**src/rtl/sweep_pkg.sv**
```systemverilog
// Shared types and constants for the truth-table sweeper.
// Vector order is z-major, then x, then y.
package sweep_pkg;

    localparam int NUM_VECTORS = 8;
    localparam int IDX_W       = 3;

    typedef enum logic [1:0] {
        IDLE  = 2'd0,
        DRIVE = 2'd1,
        DONE  = 2'd2
    } state_t;

    // Returns {x, y, z} for a vector index laid out as {z, x, y}.
    function automatic logic [2:0] vec_to_xyz(input logic [IDX_W-1:0] idx);
        return {idx[1], idx[0], idx[2]};
    endfunction

endpackage

```
**src/rtl/hold_counter.sv**
```systemverilog
// Per-vector hold timer: counts 0..HOLD_CYCLES-1 while enabled, wraps on terminal count.
// clr has priority over en and reloads zero.
module hold_counter #(
    parameter int unsigned HOLD_CYCLES = 10
) (
    input  logic clk,
    input  logic rst_n,
    input  logic clr,
    input  logic en,
    output logic tc
);

    localparam int CW = $clog2(HOLD_CYCLES + 1);
    localparam logic [CW-1:0] TC_VAL = CW'(HOLD_CYCLES - 1);

    logic [CW-1:0] cnt_q;

    always_ff @(posedge clk or negedge rst_n) begin
        if (!rst_n) begin
            cnt_q <= '0;
        end else if (clr) begin
            cnt_q <= '0;
        end else if (en) begin
            cnt_q <= tc ? '0 : cnt_q + CW'(1);
        end
    end

    assign tc = (cnt_q == TC_VAL);

endmodule

```
**src/rtl/truth_table_sweeper.sv**
```systemverilog
// Drives a 3-input function block through all 8 vectors and captures its truth table.
// Optional golden-table comparator enabled by defining SWEEP_COMPARE_EN.
//
// state | meaning
// IDLE  | waiting for start after reset
// DRIVE | sweeping vectors, capturing on the last hold cycle of each
// DONE  | table complete, vector 7 held, start re-sweeps
module truth_table_sweeper
    import sweep_pkg::*;
#(
    parameter int unsigned HOLD_CYCLES    = 10,
    parameter logic [7:0]  EXPECTED_TABLE = 8'h00
) (
    input  logic                   clk,
    input  logic                   rst_n,
    input  logic                   start,
    output logic                   x,
    output logic                   y,
    output logic                   z,
    input  logic                   dut_out,
    output logic [IDX_W-1:0]       vec_idx,
    output logic                   busy,
    output logic                   done,
    output logic [NUM_VECTORS-1:0] table_out,
    output logic                   mismatch
);

    state_t                 state_q, state_d;
    logic [IDX_W-1:0]       vec_d;
    logic [NUM_VECTORS-1:0] table_d;
    logic [2:0]             xyz_d;
    logic                   cnt_clr, cnt_en, cnt_tc;

    hold_counter #(
        .HOLD_CYCLES (HOLD_CYCLES)
    ) u_hold (
        .clk   (clk),
        .rst_n (rst_n),
        .clr   (cnt_clr),
        .en    (cnt_en),
        .tc    (cnt_tc)
    );

    always_comb begin
        state_d = state_q;
        vec_d   = vec_idx;
        table_d = table_out;
        cnt_clr = 1'b0;
        cnt_en  = 1'b0;
        case (state_q)
            IDLE, DONE: begin
                if (start) begin
                    state_d = DRIVE;
                    vec_d   = '0;
                    table_d = '0;
                    cnt_clr = 1'b1;
                end
            end
            DRIVE: begin
                cnt_en = 1'b1;
                if (cnt_tc) begin
                    table_d[vec_idx] = dut_out;
                    if (vec_idx == IDX_W'(NUM_VECTORS - 1)) begin
                        state_d = DONE;
                    end else begin
                        vec_d = vec_idx + IDX_W'(1);
                    end
                end
            end
            default: state_d = IDLE;
        endcase
        xyz_d = vec_to_xyz(vec_d);
    end

    // Outputs load from next-state values so they stay aligned with vec_idx and state.
    always_ff @(posedge clk or negedge rst_n) begin
        if (!rst_n) begin
            state_q   <= IDLE;
            vec_idx   <= '0;
            table_out <= '0;
            x         <= 1'b0;
            y         <= 1'b0;
            z         <= 1'b0;
            busy      <= 1'b0;
            done      <= 1'b0;
        end else begin
            state_q   <= state_d;
            vec_idx   <= vec_d;
            table_out <= table_d;
            x         <= xyz_d[2];
            y         <= xyz_d[1];
            z         <= xyz_d[0];
            busy      <= (state_d == DRIVE);
            done      <= (state_d == DONE);
        end
    end

`ifdef SWEEP_COMPARE_EN
    logic mismatch_q;

    always_ff @(posedge clk or negedge rst_n) begin
        if (!rst_n) begin
            mismatch_q <= 1'b0;
        end else begin
            mismatch_q <= (state_d == DONE) && (table_d != EXPECTED_TABLE);
        end
    end

    assign mismatch = mismatch_q;
`else
    logic unused_expected;
    assign unused_expected = ^EXPECTED_TABLE;
    assign mismatch        = 1'b0;
`endif

endmodule

```
**config.mk**
```make
export PLATFORM = ihp-sg13g2
export DESIGN_NAME = truth_table_sweeper
export DESIGN_NICKNAME = d
export VERILOG_FILES = /design/src/rtl/sweep_pkg.sv /design/src/rtl/hold_counter.sv /design/src/rtl/truth_table_sweeper.sv
export SDC_FILE = /design/constraint.sdc
export NUM_CORES = 1
export LEC_CHECK = 0
export ABC_AREA = 1
export ABC_CLOCK_PERIOD_IN_PS = 1300
export BUFFER_PORTS_ARGS = -buffer_cell sg13g2_buf_2
export CORE_MARGIN = 30
export CORE_UTILIZATION = 35
export CTS_BUF_LIST = sg13g2_buf_2
export DETAILED_ROUTE_END_ITERATION = 16
export PLACE_DENSITY_LB_ADDON = 0.2
export SKIP_LAST_GASP = 1
export SLEW_MARGIN = 15
export SYNTH_ARGS = -nofsm -noshare
export SYNTH_HDL_FRONTEND = slang
export SYNTH_SLANG_ARGS = --single-unit
```
**constraint.sdc**
```tcl
create_clock -name clk -period 1.3 [get_ports clk]
set_input_delay 0 -clock clk [delete_from_list [all_inputs] [get_ports clk]]
set_output_delay 0 -clock clk [all_outputs]
set_load 0.05 [all_outputs]
```
==> impl_results.md <==
- Worst skew pair latency: 0.19 ns
- Clk slew on worst S/H paths: 0.06 ns
- Critical-path cell list: inv_2, nand2_2, nand2_2, buf_1, inv_2, nor2_2, nor2_1, nor3_2
- # rows: 18
- Tcrit/Tclk final: 76.42%
- Min-delay worst type: input pin to register
- WL/cell: 22.11 um
- Final min period: 0.9935 ns
- Synth area leaders: dfrbpq_1, nand2_1, nand3_1
- Outcome: finished, final reports clean
- Register bit total from synthesis: 17
- Drt first pass iters: 4
- Metal2 Wirelength: 1802 um
- Power consumption: 2.325 mW
- Net count of the finished layout: 154
- Leakage: 182.6 nW
- Critical Path AT: 1.06 ns
- Layout overhead on the synthesized area: 12.20%
- Largest net degree at the start of global routing: 9
- TritonCTS buffer count: 5
- # port buffers: 19
- DRC viols: 0
- Max cap viols: 0
- WL final: 3338 um
- Max-fanout violation count: 0
- Worst-Margin Slew: 0.2211 ns
- Sequential cell area fraction in the yosys report: 46.65%
- CTS tree: built
- Area of the core: 4834 um2
- Worst Setup Path Type: register to register
- Critical Path Fanout Max: 8
- Vert. Die Dim: 131.4 um
- Syn Area/Cell: 14.63 um2
- Leading area contributor after synthesis: dfrbpq_1
- Setup crit start kind: register
- Total congestion overflow: 0
- Initial antenna violation count: 0
- Syn Std Cell Area: 1785 um2
- Share of layout cells above drive strength 1: 26.49%
- Global-route wire length before repair: 5205 um
- Mapped Cells: 122
- DR WL Metal3: 1515 um
- Clk sink count: 17
- Cell depth of the worst hold path: 3
- Clock Skew: 0.006033 ns
- Starting Density: 36.94%
- I/O pin count: 21
- H-tree depth: 2
- Placer Congestion: 0.4877
- Relative slew slack: 91.18%
- Register-to-Register Setup Slack: 0.31 ns
- Hpwl dp: 2679 um
- Initial drt markers: 37
- Synthesized Nets: 126
- Worst path max stage delay: 0.21 ns
- Critical path capture point type: register
- Vias in the first global route: 839
- CTS Buffer Depth: 2
- IR Drop Worst-Case VDD: 10.58 mV
- N_diodes: 0
- Vias: 836
- # Taps: 0
- Post-cts resize count: 0
- RSZ-0062 raised after global routing: false
- Synth warn: 1
- Pins over their slew limit: 0
- Distinct cells, synth: 21
- Metal4 Wirelength: 19 um
- Sum of negative setup slack: 0 ns
- Root buf cell: buf_2
- CP max stage cell: dfrbpq_1
- Final hold violations: 0
- Final setup violating endpoints: 0
- Total track usage: 2.774%
- Die area: 17270 um2
- R2R depth: 8
- Width of the die: 131.4 um
- Top-area cell type share of the netlist area: 46.65%
- Maximum clock frequency: 1.007 GHz
- Power Density: 1161 nW/um2
- Critical Path RT: 1.37 ns
- Vias per cell: 5.536
- DRT antenna net count: 0
-- cells by family after synthesis --
family,count (synthesis),synth area share [%]
xor+xnor,1,0.8130
simple gates,76,38.11
other cells,1,0.4065
compound gates,9,4.573
buf+inv,18,9.451
flops,17,46.65
-- cell usage after synthesis --
| library cell | number |
|---|---|
| nor3_2 | 1 |
| buf_4 | 1 |
| inv_2 | 4 |
| tielo | 1 |
| inv_4 | 2 |
| nand2_1 | 35 |
| a21oi_1 | 4 |
| xnor2_1 | 1 |
| nor3_1 | 1 |
| buf_1 | 4 |
| nor2b_2 | 1 |
| nand3b_1 | 9 |
| nand3_1 | 17 |
| buf_8 | 2 |
| o21ai_1 | 5 |
| nand4_1 | 1 |
| nor2_1 | 3 |
| nand2_2 | 5 |
| dfrbpq_1 | 17 |
| nor2_2 | 3 |
| inv_1 | 5 |
-- through the flow --
| stage | cell area (um2) | hold WS [ns] | worst slack (ns) | instances | util, % |
|---|---|---|---|---|---|
| after detailed placement | 1925 | 0.1918 | 0.3279 | 142 | 39.83 |
| final | 2003 | 0.02555 | 0.3065 | 151 | 41.44 |
| after floorplan | 1785 | 0.09701 | 0.3645 | 122 | - |
| after global routing | 2003 | 0.03013 | 0.2186 | 151 | 41.44 |
| after global placement | 1925 | 0.1910 | 0.3504 | 142 | 39.83 |
| after CTS | 2003 | 0.01695 | 0.2962 | 151 | 41.44 |
-- what timing repair did --
item,in CTS,in global routing
setup buffers,0,0
setup endpoints to repair,0,0
hold buffers,1,0
endpoints found under the hold margin,2,0
-- state kept, by name, indices dropped and copies added (netlist names) --
signal	cells
u_hold.cnt_q	4
vec_idx	3
done	1
table_out	8
state_q	1
-- final timing paths --
check	startpoint	endpoint
worst max-delay path	state_q[0]$_DFF_PN0_	u_hold.cnt_q[1]$_DFFE_PN0P_
worst min-delay path	start	done$_DFF_PN0_
worst max register to register	state_q[0]$_DFF_PN0_	u_hold.cnt_q[1]$_DFFE_PN0P_
worst min register to register	table_out[6]$_DFFE_PN0P_	table_out[6]$_DFFE_PN0P_
max in group asynchronous	rst_n	table_out[2]$_DFFE_PN0P_
min in group asynchronous	rst_n	table_out[0]$_DFFE_PN0P_
-- final cells by class --
| type | instances | area (um2) |
|---|---|---|
| Clock buffer | 5 | 45.36 |
| Clock inverter | 3 | 16.33 |
| Fill cell | 321 | 2830 |
| Inverter | 11 | 78.02 |
| Multi-Input combinational cell | 86 | 776.6 |
| Sequential cell | 17 | 832.8 |
| Tie cell | 1 | 7.258 |
| Timing Repair Buffer | 28 | 246.8 |
-- report_power, final --
group          switching, mW  internal (mW)  total, mW
registers              0.123           1.01       1.14
logic                  0.676          0.308      0.985
clock network          0.121         0.0833      0.204
-- worst max-delay path: cells and delay by family, from the launching register on --
family,cells,cell delay (ns)
DFF,1,0.21
buffers and inverters,3,0.31
and+or+nand+nor,5,0.34
-- metal layers --
layer	part of all wire, %	up-vias	GRT usage [%]
Metal1	-	464	-
Metal3	45	8	4.590
Metal4	0.57	0	0
Metal5	0	-	0
Metal2	54	364	6.735
-- layout by cell type, fill, tap and decap left out, drive strengths merged --
cell / synthesis / layout
nand2: 40 / 40
buf: 7 / 32
nand3: 17 / 17
dfrbpq: 17 / 17
inv: 11 / 14
nand3b: 9 / 9
nor2: 6 / 6
o21ai: 5 / 5
a21oi: 4 / 4
nor3: 2 / 2
nand4: 1 / 1
nor2b: 1 / 1
xnor2: 1 / 1
tielo: 1 / 1
dlygate4sd3: 0 / 1
(Power assumes the default switching activity.)
